[src/rtl/l1_dcache_sa_if.sv]
// CPU request/response and memory read/write channels of l1_dcache_sa.
// The cache is the slave; the CPU and memory side together form the master.
interface l1_dcache_sa_if #(
  parameter int ADDR_WIDTH = 32,
  parameter int CPU_WIDTH  = 32,
  parameter int LINE_WIDTH = 128
);
  logic                      cpu_req_valid;
  logic                      cpu_req_ready;
  logic [ADDR_WIDTH-1:0]     cpu_req_addr;
  logic                      cpu_req_write;
  logic [CPU_WIDTH-1:0]      cpu_req_wdata;
  logic [CPU_WIDTH/8-1:0]    cpu_req_wmask;

  logic                      cpu_resp_valid;
  logic [CPU_WIDTH-1:0]      cpu_resp_rdata;
  logic                      cpu_resp_hit;
  logic                      cpu_resp_exception;

  logic                      mem_r_req_valid;
  logic                      mem_r_req_ready;
  logic [ADDR_WIDTH-1:0]     mem_r_req_addr;
  logic                      mem_r_resp_valid;
  logic [LINE_WIDTH-1:0]     mem_r_resp_rdata;

  logic                      mem_w_req_valid;
  logic                      mem_w_req_ready;
  logic [ADDR_WIDTH-1:0]     mem_w_req_addr;
  logic [LINE_WIDTH-1:0]     mem_w_req_data;
  logic [LINE_WIDTH/8-1:0]   mem_w_req_wmask;
  logic                      mem_w_resp_valid;

  modport slave (
    input  cpu_req_valid, cpu_req_addr, cpu_req_write, cpu_req_wdata, cpu_req_wmask,
    input  mem_r_req_ready, mem_r_resp_valid, mem_r_resp_rdata,
    input  mem_w_req_ready, mem_w_resp_valid,
    output cpu_req_ready, cpu_resp_valid, cpu_resp_rdata, cpu_resp_hit, cpu_resp_exception,
    output mem_r_req_valid, mem_r_req_addr,
    output mem_w_req_valid, mem_w_req_addr, mem_w_req_data, mem_w_req_wmask
  );

  modport master (
    output cpu_req_valid, cpu_req_addr, cpu_req_write, cpu_req_wdata, cpu_req_wmask,
    output mem_r_req_ready, mem_r_resp_valid, mem_r_resp_rdata,
    output mem_w_req_ready, mem_w_resp_valid,
    input  cpu_req_ready, cpu_resp_valid, cpu_resp_rdata, cpu_resp_hit, cpu_resp_exception,
    input  mem_r_req_valid, mem_r_req_addr,
    input  mem_w_req_valid, mem_w_req_addr, mem_w_req_data, mem_w_req_wmask
  );
endinterface

[src/rtl/l1_dcache_sa.sv]
// Set-associative write-back, write-allocate L1 data cache with round-robin replacement.
// Define DCACHE_PERF_CNT_EN to add the perf_hits / perf_misses counter outputs.
module l1_dcache_sa #(
  parameter int ADDR_WIDTH = 32,
  parameter int CPU_WIDTH  = 32,
  parameter int LINE_WIDTH = 128,
  parameter int SETS       = 4,
  parameter int WAYS       = 2
) (
  input  logic               clk,
  input  logic               rstn,
  l1_dcache_sa_if.slave      bus
`ifdef DCACHE_PERF_CNT_EN
  ,
  output logic [31:0]        perf_hits,
  output logic [31:0]        perf_misses
`endif
);

  localparam int OFFSET    = $clog2(LINE_WIDTH/8);
  localparam int INDEX     = $clog2(SETS);
  localparam int TAG       = ADDR_WIDTH - INDEX - OFFSET;
  localparam int WAY_W     = (WAYS > 1) ? $clog2(WAYS) : 1;
  localparam int WORDS     = LINE_WIDTH / CPU_WIDTH;
  localparam int WORD_W    = (WORDS > 1) ? $clog2(WORDS) : 1;
  localparam int CPU_BYTES = CPU_WIDTH / 8;
  localparam int BYTE_SH   = $clog2(CPU_BYTES);
  localparam int BIT_SH    = $clog2(CPU_WIDTH);

  typedef enum logic [2:0] {IDLE, LOOKUP, WB_REQ, WB_WAIT, RF_REQ, RF_WAIT} state_e;

  state_e state_q, state_d;

  logic [ADDR_WIDTH-1:0]  req_addr_q;
  logic                   req_write_q;
  logic [CPU_WIDTH-1:0]   req_wdata_q;
  logic [CPU_BYTES-1:0]   req_wmask_q;
  logic                   filled_q;
  logic [WAY_W-1:0]       victim_q;

  logic                   valid_q [SETS][WAYS];
  logic                   dirty_q [SETS][WAYS];
  logic [TAG-1:0]         tag_q   [SETS][WAYS];
  logic [LINE_WIDTH-1:0]  data_q  [SETS][WAYS];
  logic [WAY_W-1:0]       rr_q    [SETS];

  logic [INDEX-1:0]          set_idx;
  logic [TAG-1:0]            req_tag;
  logic                      misaligned;
  logic [WORD_W-1:0]         word_idx;
  logic [WORD_W+BIT_SH-1:0]  word_lsb;
  logic                      hit;
  logic [WAY_W-1:0]          hit_way;
  logic                      inv_found;
  logic [WAY_W-1:0]          victim_way;
  logic [LINE_WIDTH-1:0]     hit_line;
  logic [LINE_WIDTH-1:0]     store_line;
  logic [CPU_WIDTH-1:0]      hit_word;
  logic                      lookup_hit;
  logic                      do_store;
  logic                      do_fill;

  assign set_idx    = req_addr_q[OFFSET +: INDEX];
  assign req_tag    = req_addr_q[ADDR_WIDTH-1 -: TAG];
  assign misaligned = |req_addr_q[1:0];
  assign word_idx   = (WORDS > 1) ? req_addr_q[BYTE_SH +: WORD_W] : '0;
  assign word_lsb   = {word_idx, {BIT_SH{1'b0}}};
  assign lookup_hit = (state_q == LOOKUP) && !misaligned && hit;

  always_comb begin
    hit     = 1'b0;
    hit_way = '0;
    for (int unsigned w = 0; w < WAYS; w++) begin
      if (valid_q[set_idx][w] && (tag_q[set_idx][w] == req_tag)) begin
        hit     = 1'b1;
        hit_way = WAY_W'(w);
      end
    end
  end

  // Descending scan so the lowest-index invalid way is the one that sticks.
  always_comb begin
    inv_found  = 1'b0;
    victim_way = rr_q[set_idx];
    for (int unsigned w = WAYS; w > 0; w--) begin
      if (!valid_q[set_idx][w-1]) begin
        inv_found  = 1'b1;
        victim_way = WAY_W'(w-1);
      end
    end
  end

  always_comb begin
    hit_line   = data_q[set_idx][hit_way];
    hit_word   = hit_line[word_lsb +: CPU_WIDTH];
    store_line = hit_line;
    for (int unsigned b = 0; b < CPU_BYTES; b++) begin
      if (req_wmask_q[b]) begin
        store_line[int'(word_lsb) + 8*int'(b) +: 8] = req_wdata_q[8*b +: 8];
      end
    end
  end

  always_ff @(posedge clk) begin
    if (!rstn) begin
      state_q <= IDLE;
    end else begin
      state_q <= state_d;
    end
  end

  // Every output defaults to zero and is only driven while out of reset.
  always_comb begin
    state_d                = state_q;
    bus.cpu_req_ready      = 1'b0;
    bus.cpu_resp_valid     = 1'b0;
    bus.cpu_resp_rdata     = '0;
    bus.cpu_resp_hit       = 1'b0;
    bus.cpu_resp_exception = 1'b0;
    bus.mem_r_req_valid    = 1'b0;
    bus.mem_r_req_addr     = '0;
    bus.mem_w_req_valid    = 1'b0;
    bus.mem_w_req_addr     = '0;
    bus.mem_w_req_data     = '0;
    bus.mem_w_req_wmask    = '0;
    do_store               = 1'b0;
    do_fill                = 1'b0;
    if (rstn) begin
      case (state_q)
        IDLE: begin
          bus.cpu_req_ready = 1'b1;
          if (bus.cpu_req_valid) state_d = LOOKUP;
        end
        LOOKUP: begin
          if (misaligned) begin
            bus.cpu_resp_valid     = 1'b1;
            bus.cpu_resp_exception = 1'b1;
            state_d                = IDLE;
          end else if (hit) begin
            bus.cpu_resp_valid = 1'b1;
            bus.cpu_resp_rdata = hit_word;
            bus.cpu_resp_hit   = !filled_q;
            do_store           = req_write_q;
            state_d            = IDLE;
          end else if (valid_q[set_idx][victim_way] && dirty_q[set_idx][victim_way]) begin
            state_d = WB_REQ;
          end else begin
            state_d = RF_REQ;
          end
        end
        WB_REQ: begin
          bus.mem_w_req_valid = 1'b1;
          bus.mem_w_req_addr  = {tag_q[set_idx][victim_q], set_idx, {OFFSET{1'b0}}};
          bus.mem_w_req_data  = data_q[set_idx][victim_q];
          bus.mem_w_req_wmask = '1;
          if (bus.mem_w_req_ready) state_d = WB_WAIT;
        end
        WB_WAIT: begin
          if (bus.mem_w_resp_valid) state_d = RF_REQ;
        end
        RF_REQ: begin
          bus.mem_r_req_valid = 1'b1;
          bus.mem_r_req_addr  = {req_addr_q[ADDR_WIDTH-1:OFFSET], {OFFSET{1'b0}}};
          if (bus.mem_r_req_ready) state_d = RF_WAIT;
        end
        RF_WAIT: begin
          if (bus.mem_r_resp_valid) begin
            do_fill = 1'b1;
            state_d = LOOKUP;
          end
        end
        default: state_d = IDLE;
      endcase
    end
  end

  always_ff @(posedge clk) begin
    if (!rstn) begin
      filled_q <= 1'b0;
      for (int unsigned s = 0; s < SETS; s++) begin
        rr_q[s] <= '0;
        for (int unsigned w = 0; w < WAYS; w++) begin
          valid_q[s][w] <= 1'b0;
          dirty_q[s][w] <= 1'b0;
        end
      end
    end else begin
      if ((state_q == IDLE) && bus.cpu_req_valid) begin
        req_addr_q  <= bus.cpu_req_addr;
        req_write_q <= bus.cpu_req_write;
        req_wdata_q <= bus.cpu_req_wdata;
        req_wmask_q <= bus.cpu_req_wmask;
        filled_q    <= 1'b0;
      end
      if ((state_q == LOOKUP) && !misaligned && !hit) begin
        victim_q <= victim_way;
      end
      if (do_store) begin
        data_q[set_idx][hit_way]  <= store_line;
        dirty_q[set_idx][hit_way] <= 1'b1;
      end
      if (do_fill) begin
        data_q[set_idx][victim_q]  <= bus.mem_r_resp_rdata;
        tag_q[set_idx][victim_q]   <= req_tag;
        valid_q[set_idx][victim_q] <= 1'b1;
        dirty_q[set_idx][victim_q] <= 1'b0;
        rr_q[set_idx]              <= (rr_q[set_idx] == WAY_W'(WAYS-1)) ? '0 : rr_q[set_idx] + 1'b1;
        filled_q                   <= 1'b1;
      end
    end
  end

`ifdef DCACHE_PERF_CNT_EN
  // A response after a refill is a miss; the one straight out of the first lookup is a hit.
  always_ff @(posedge clk) begin
    if (!rstn) begin
      perf_hits   <= '0;
      perf_misses <= '0;
    end else if (lookup_hit) begin
      if (filled_q) perf_misses <= perf_misses + 1'b1;
      else          perf_hits   <= perf_hits + 1'b1;
    end
  end
`endif

endmodule

[src/flat_wrapper.sv]
// flat-port wrapper written by rule: the top's interface ports become plain ports
module l1_dcache_sa_flat 
#(
  parameter int ADDR_WIDTH = 32,
  parameter int CPU_WIDTH  = 32,
  parameter int LINE_WIDTH = 128,
  parameter int SETS       = 4,
  parameter int WAYS       = 2
)
  (clk, rstn, bus_cpu_req_valid, bus_cpu_req_addr, bus_cpu_req_write, bus_cpu_req_wdata, bus_cpu_req_wmask, bus_mem_r_req_ready, bus_mem_r_resp_valid, bus_mem_r_resp_rdata, bus_mem_w_req_ready, bus_mem_w_resp_valid, bus_cpu_req_ready, bus_cpu_resp_valid, bus_cpu_resp_rdata, bus_cpu_resp_hit, bus_cpu_resp_exception, bus_mem_r_req_valid, bus_mem_r_req_addr, bus_mem_w_req_valid, bus_mem_w_req_addr, bus_mem_w_req_data, bus_mem_w_req_wmask);
  l1_dcache_sa_if #(.ADDR_WIDTH(ADDR_WIDTH), .CPU_WIDTH(CPU_WIDTH), .LINE_WIDTH(LINE_WIDTH)) bus_i ();
  input  logic clk;
  input  logic rstn;
  input wire logic [$bits(bus_i.cpu_req_valid)-1:0] bus_cpu_req_valid;
  input wire logic [$bits(bus_i.cpu_req_addr)-1:0] bus_cpu_req_addr;
  input wire logic [$bits(bus_i.cpu_req_write)-1:0] bus_cpu_req_write;
  input wire logic [$bits(bus_i.cpu_req_wdata)-1:0] bus_cpu_req_wdata;
  input wire logic [$bits(bus_i.cpu_req_wmask)-1:0] bus_cpu_req_wmask;
  input wire logic [$bits(bus_i.mem_r_req_ready)-1:0] bus_mem_r_req_ready;
  input wire logic [$bits(bus_i.mem_r_resp_valid)-1:0] bus_mem_r_resp_valid;
  input wire logic [$bits(bus_i.mem_r_resp_rdata)-1:0] bus_mem_r_resp_rdata;
  input wire logic [$bits(bus_i.mem_w_req_ready)-1:0] bus_mem_w_req_ready;
  input wire logic [$bits(bus_i.mem_w_resp_valid)-1:0] bus_mem_w_resp_valid;
  output wire logic [$bits(bus_i.cpu_req_ready)-1:0] bus_cpu_req_ready;
  output wire logic [$bits(bus_i.cpu_resp_valid)-1:0] bus_cpu_resp_valid;
  output wire logic [$bits(bus_i.cpu_resp_rdata)-1:0] bus_cpu_resp_rdata;
  output wire logic [$bits(bus_i.cpu_resp_hit)-1:0] bus_cpu_resp_hit;
  output wire logic [$bits(bus_i.cpu_resp_exception)-1:0] bus_cpu_resp_exception;
  output wire logic [$bits(bus_i.mem_r_req_valid)-1:0] bus_mem_r_req_valid;
  output wire logic [$bits(bus_i.mem_r_req_addr)-1:0] bus_mem_r_req_addr;
  output wire logic [$bits(bus_i.mem_w_req_valid)-1:0] bus_mem_w_req_valid;
  output wire logic [$bits(bus_i.mem_w_req_addr)-1:0] bus_mem_w_req_addr;
  output wire logic [$bits(bus_i.mem_w_req_data)-1:0] bus_mem_w_req_data;
  output wire logic [$bits(bus_i.mem_w_req_wmask)-1:0] bus_mem_w_req_wmask;
  assign bus_i.cpu_req_valid = bus_cpu_req_valid;
  assign bus_i.cpu_req_addr = bus_cpu_req_addr;
  assign bus_i.cpu_req_write = bus_cpu_req_write;
  assign bus_i.cpu_req_wdata = bus_cpu_req_wdata;
  assign bus_i.cpu_req_wmask = bus_cpu_req_wmask;
  assign bus_i.mem_r_req_ready = bus_mem_r_req_ready;
  assign bus_i.mem_r_resp_valid = bus_mem_r_resp_valid;
  assign bus_i.mem_r_resp_rdata = bus_mem_r_resp_rdata;
  assign bus_i.mem_w_req_ready = bus_mem_w_req_ready;
  assign bus_i.mem_w_resp_valid = bus_mem_w_resp_valid;
  assign bus_cpu_req_ready = bus_i.cpu_req_ready;
  assign bus_cpu_resp_valid = bus_i.cpu_resp_valid;
  assign bus_cpu_resp_rdata = bus_i.cpu_resp_rdata;
  assign bus_cpu_resp_hit = bus_i.cpu_resp_hit;
  assign bus_cpu_resp_exception = bus_i.cpu_resp_exception;
  assign bus_mem_r_req_valid = bus_i.mem_r_req_valid;
  assign bus_mem_r_req_addr = bus_i.mem_r_req_addr;
  assign bus_mem_w_req_valid = bus_i.mem_w_req_valid;
  assign bus_mem_w_req_addr = bus_i.mem_w_req_addr;
  assign bus_mem_w_req_data = bus_i.mem_w_req_data;
  assign bus_mem_w_req_wmask = bus_i.mem_w_req_wmask;
  l1_dcache_sa #(.ADDR_WIDTH(ADDR_WIDTH), .CPU_WIDTH(CPU_WIDTH), .LINE_WIDTH(LINE_WIDTH), .SETS(SETS), .WAYS(WAYS)) u_core (.clk(clk), .rstn(rstn), .bus(bus_i));
endmodule
[config.mk]
export PLATFORM = asap7
export DESIGN_NAME = l1_dcache_sa_flat
export DESIGN_NICKNAME = d
export VERILOG_FILES = /design/src/rtl/l1_dcache_sa_if.sv /design/src/rtl/l1_dcache_sa.sv /design/src/flat_wrapper.sv
export SDC_FILE = /design/constraint.sdc
export NUM_CORES = 2
export LEC_CHECK = 0
export ABC_AREA = 1
export CAP_MARGIN = 0
export CORE_ASPECT_RATIO = 2
export CORE_UTILIZATION = 55
export CORNER = TC
export CTS_BUF_LIST = BUFx16f_ASAP7_75t_R
export DETAILED_ROUTE_END_ITERATION = 7
export DONT_BUFFER_PORTS = 1
export PLACE_DENSITY_LB_ADDON = 0.05
export RECOVER_POWER = 100
export SLEW_MARGIN = 20
export SYNTH_ARGS = -nofsm -noshare
export SYNTH_HDL_FRONTEND = slang
export SYNTH_SLANG_ARGS = --single-unit
[constraint.sdc]
# times in ps, capacitances in fF
create_clock -name clk -period 825 [get_ports clk]
set_clock_uncertainty 10 [all_clocks]
set_input_delay 165 -clock clk [delete_from_list [all_inputs] [get_ports clk]]
set_output_delay 165 -clock clk [all_outputs]
set_load 1 [all_outputs]
==> results.md <==
- Outcome: finished, violations left
- Failing checks: max-slew violations, negative setup slack
- Ys Warns: 1
- Critical Path AT: 652 ps
- First-pass GRT wire length: 53000 um
- Fmax: 1210 MHz
- Drt via density: 8.23
- Max-cap viol count: 0
- GPL Wtd Cong: 0.616
- Antenna Nets Post-Route: 0
- Min cycle time layout: 827 ps
- Largest net degree at the start of global routing: roughly 120
- DP Cell Count: 11200
- Leading area contributor after synthesis: DFFHQNx1
- Number of hold violations in the final report: 0
- Fin cells: roughly 11000
- Final WL: 38200 um
- Post-layout nets: ~11000
- HP Class: reg2reg
- Post-synthesis compound-gate area fraction: 30.2%
- FP Rows: 250
- Worst EP required: 650 ps
- CTS tree: built
- Worst-path maximum fanout: 16
- Area delta synth->final: 2.88%
- Worst-Skew Late Latency: 107 ps
- Die X: 35.9 um
- Die area: ~2500 um2
- GRT Resource Usage Total: between 10% and 20%
- Clock Sinks: 1328
- Initial core utilization: about 55%
- Final setup violation count: 6
- Global route overflow: 0
- P_leak: 1190 nW
- Crit Path Class: reg2out
- Vias in the first global route: 81700
- Post-Place Cell Area: 1250 um2
- Root buffer cell: BUFx16f
- Detailed Routing Iterations Pass 1: 6
- Gate Count Post-Synth: 11100
- Post-synth ARST share: 0%
- Final worst-path setup slack: -2.07 ps
- Syn Area/Cell: 0.114 um2
- Via total after detailed routing: about 94000
- M2 WL: 12200 um
- Hold_ws: roughly 45 ps
- Synth cell count leaders: NOR2x1, NAND2x1, DFFHQNx1
- Post-Syn Area: 1260 um2
- DR iter-0 viols: 1518
- H-tree depth: 3
- Fraction of layout cells with a size suffix above 1: a little over an eighth
- Synth Flop Type: DFFHQNx1
- Count of different cell masters after synthesis: 39
- XOR/XNOR Fraction of Synth Area: less than 1%
- Worst Max-Slew Pin Slew: 394 ps
- Pre-CTS setup slack: around 64 ps
- Final period util: 100%
- Residual DRC: 0
- Top-count cell post-synth: NOR2x1
- Crit end category: output port
- Yosys top cell area share: 30.6%
- M4 wire len: roughly 4400 um
- Register area share after synthesis: roughly 30%
- RSZ-0062 raised after global routing: true
- Ranking of synthesized cells by area: DFFHQNx1, NOR2x1, AOI21x1
- Ports: 450
- Adder-Cell Fraction of Synth Area: 0%
- Post-route design area: 1300 um2
- Worst-path clk slew: about 21 ps
- Final Max Slew Viols: around 100
- Largest family of logic cells by synthesized area: compound AO/OA/AOI/OAI gates
- DPL Wire Length: 26700 um
- Per-cell routed wire length: 3.36 um
- Clock buffer depth: 3
- Max VDD drop: 0.00386 V
- Num CTS Buffers: 69
- Final Total Pwr: 11.0 mW
- Pwr Density: 8490 nW/um2
- Die height: 69.8 um
- Critical Path Source Type: flop
- Simple logic cell fraction of the synthesized area: 28.3%
- CORE AREA: ~2300 um2
- Slew headroom: -23.0%
- N_diodes: 0
- Routed wl M3: between 15000 and 20000 um
- Port bufs: 0
- Seq cells post-synth: 1328
## layer usage
layer | vias up | GRT usage, % | part of all wire (%)
M1 | 34300 | - | -
M7 | - | 0.0634 | 0.060
M2 | 52600 | 36.1 | 32
M4 | 653 | 5.09 | 12
M3 | 5990 | 39.2 | 52
M6 | 16 | 0.135 | 0.13
M5 | 38 | 4.96 | 4.4
## state kept, by name (all words and copies together), names as in the netlist, 4 cells and up, named ones only
name	flops
u_core.valid_q	8
u_core.req_wdata_q	32
u_core.tag_q	208
u_core.data_q	1024
u_core.req_addr_q	32
u_core.rr_q	4
u_core.dirty_q	8
u_core.req_wmask_q	4
## cells in the final DEF, fill, tap and decap left out, types with 3 or more instances in the layout
master,synthesis,final
BUFx3,145,262
AOI21x1,1029,1029
AO21x1,1010,1010
OA22x2,28,28
NAND2x2,82,90
INVx3,0,6
INVx4,1,7
XOR2x2,3,3
AND3x1,184,184
OA21x2,551,551
OR3x1,37,37
OA211x2,8,8
AND2x2,27,27
INVx2,1,18
BUFx4f,70,11
INVx6,0,3
NAND2x1,1337,1329
BUFx4,8,4
AOI22x1,3,3
NOR2x1,2066,2064
INVx8,0,5
BUFx24,0,8
BUFx6f,31,154
NAND3x2,1,21
BUFx12f,16,28
AOI211x1,6,6
DFFHQNx1,1328,1326
OR2x2,48,48
BUFx10,0,19
NOR2x2,1,3
BUFx16f,0,83
BUFx2,634,5
NAND3x1,128,108
OAI22x1,5,5
TIELOx1,1,8
OAI21x1,872,872
AO22x1,64,64
INVx1,1283,1290
NOR3x1,11,10
## worst paths after layout
kind / start / end / slack, ps / cells past startpoint
min: u_core.valid_q[1][1] / u_core.valid_q[1][1] / 45 / 1
max: flop / bus_cpu_resp_rdata[22] / -2 / 18
min reg2reg: u_core.valid_q[1][1] / u_core.valid_q[1][1] / 45 / 1
max reg2reg: flop / u_core.data_q[3][201] / 74 / 23
## worst max-delay path, stage by stage, from the launching register on
cell,delay (ps)
DFFHQNx3,73
BUFx6f,28
BUFx12f,30
BUFx6f,39
NAND2x2,22
INVx1,12
NOR2x1,14
OAI21x1,12
NAND2x1,24
NOR2x1,20
NAND2x1,18
NOR2x1,18
NAND2x2,23
BUFx12f,25
BUFx6f,39
OAI21x1,16
NAND2x1,18
AO22x1,25
OA21x2,27
## report_power, final
part / switching (mW) / internal (mW) / total [mW]
sequential: 0.277 / 2.69 / 2.97
combinational: 4.41 / 2.28 / 6.69
clock: 0.729 / 0.658 / 1.39
## cell families after synthesis
group / count (synthesis)
DFF: 1328
buffers and inverters: 2214
and+or+nand+nor: 3924
AOI/OAI and AO/OA: 3580
xor gates and xnor gates: 3
other: 1
## what timing repair did
| item | 4_1_cts | 5_1_grt |
|---|---|---|
| pin swaps | 3 | 28 |
| hold buffers | 0 | 0 |
| gates resized for setup | 49 | 92 |
| setup buffers | 11 | 46 |
| setup endpoints to repair | 34 | 34 |
| gates cloned | 2 | 18 |
## per-stage QoR
stage | TNS [ps] | utilization, %
finish | -5.91 | 56.9
global route | -4.14 | 56.9
CTS | -0.00894 | 56.2
global placement | 0 | 54.8
detailed placement | 0 | 54.8
floorplan | 0 | -
## area by class of cell
class	instances	area [um2]
fill	12700	984
multi-input combinational	7507	745
sequential	1328	387
timing repair buffer	499	64.6
inverter	1285	56.9
clock buffer	76	24.4
tap	626	18.3
clock inverter	50	4.26
tie	8	0.350
timing repair inverter	1	0.117
(Power assumes the default switching activity.)
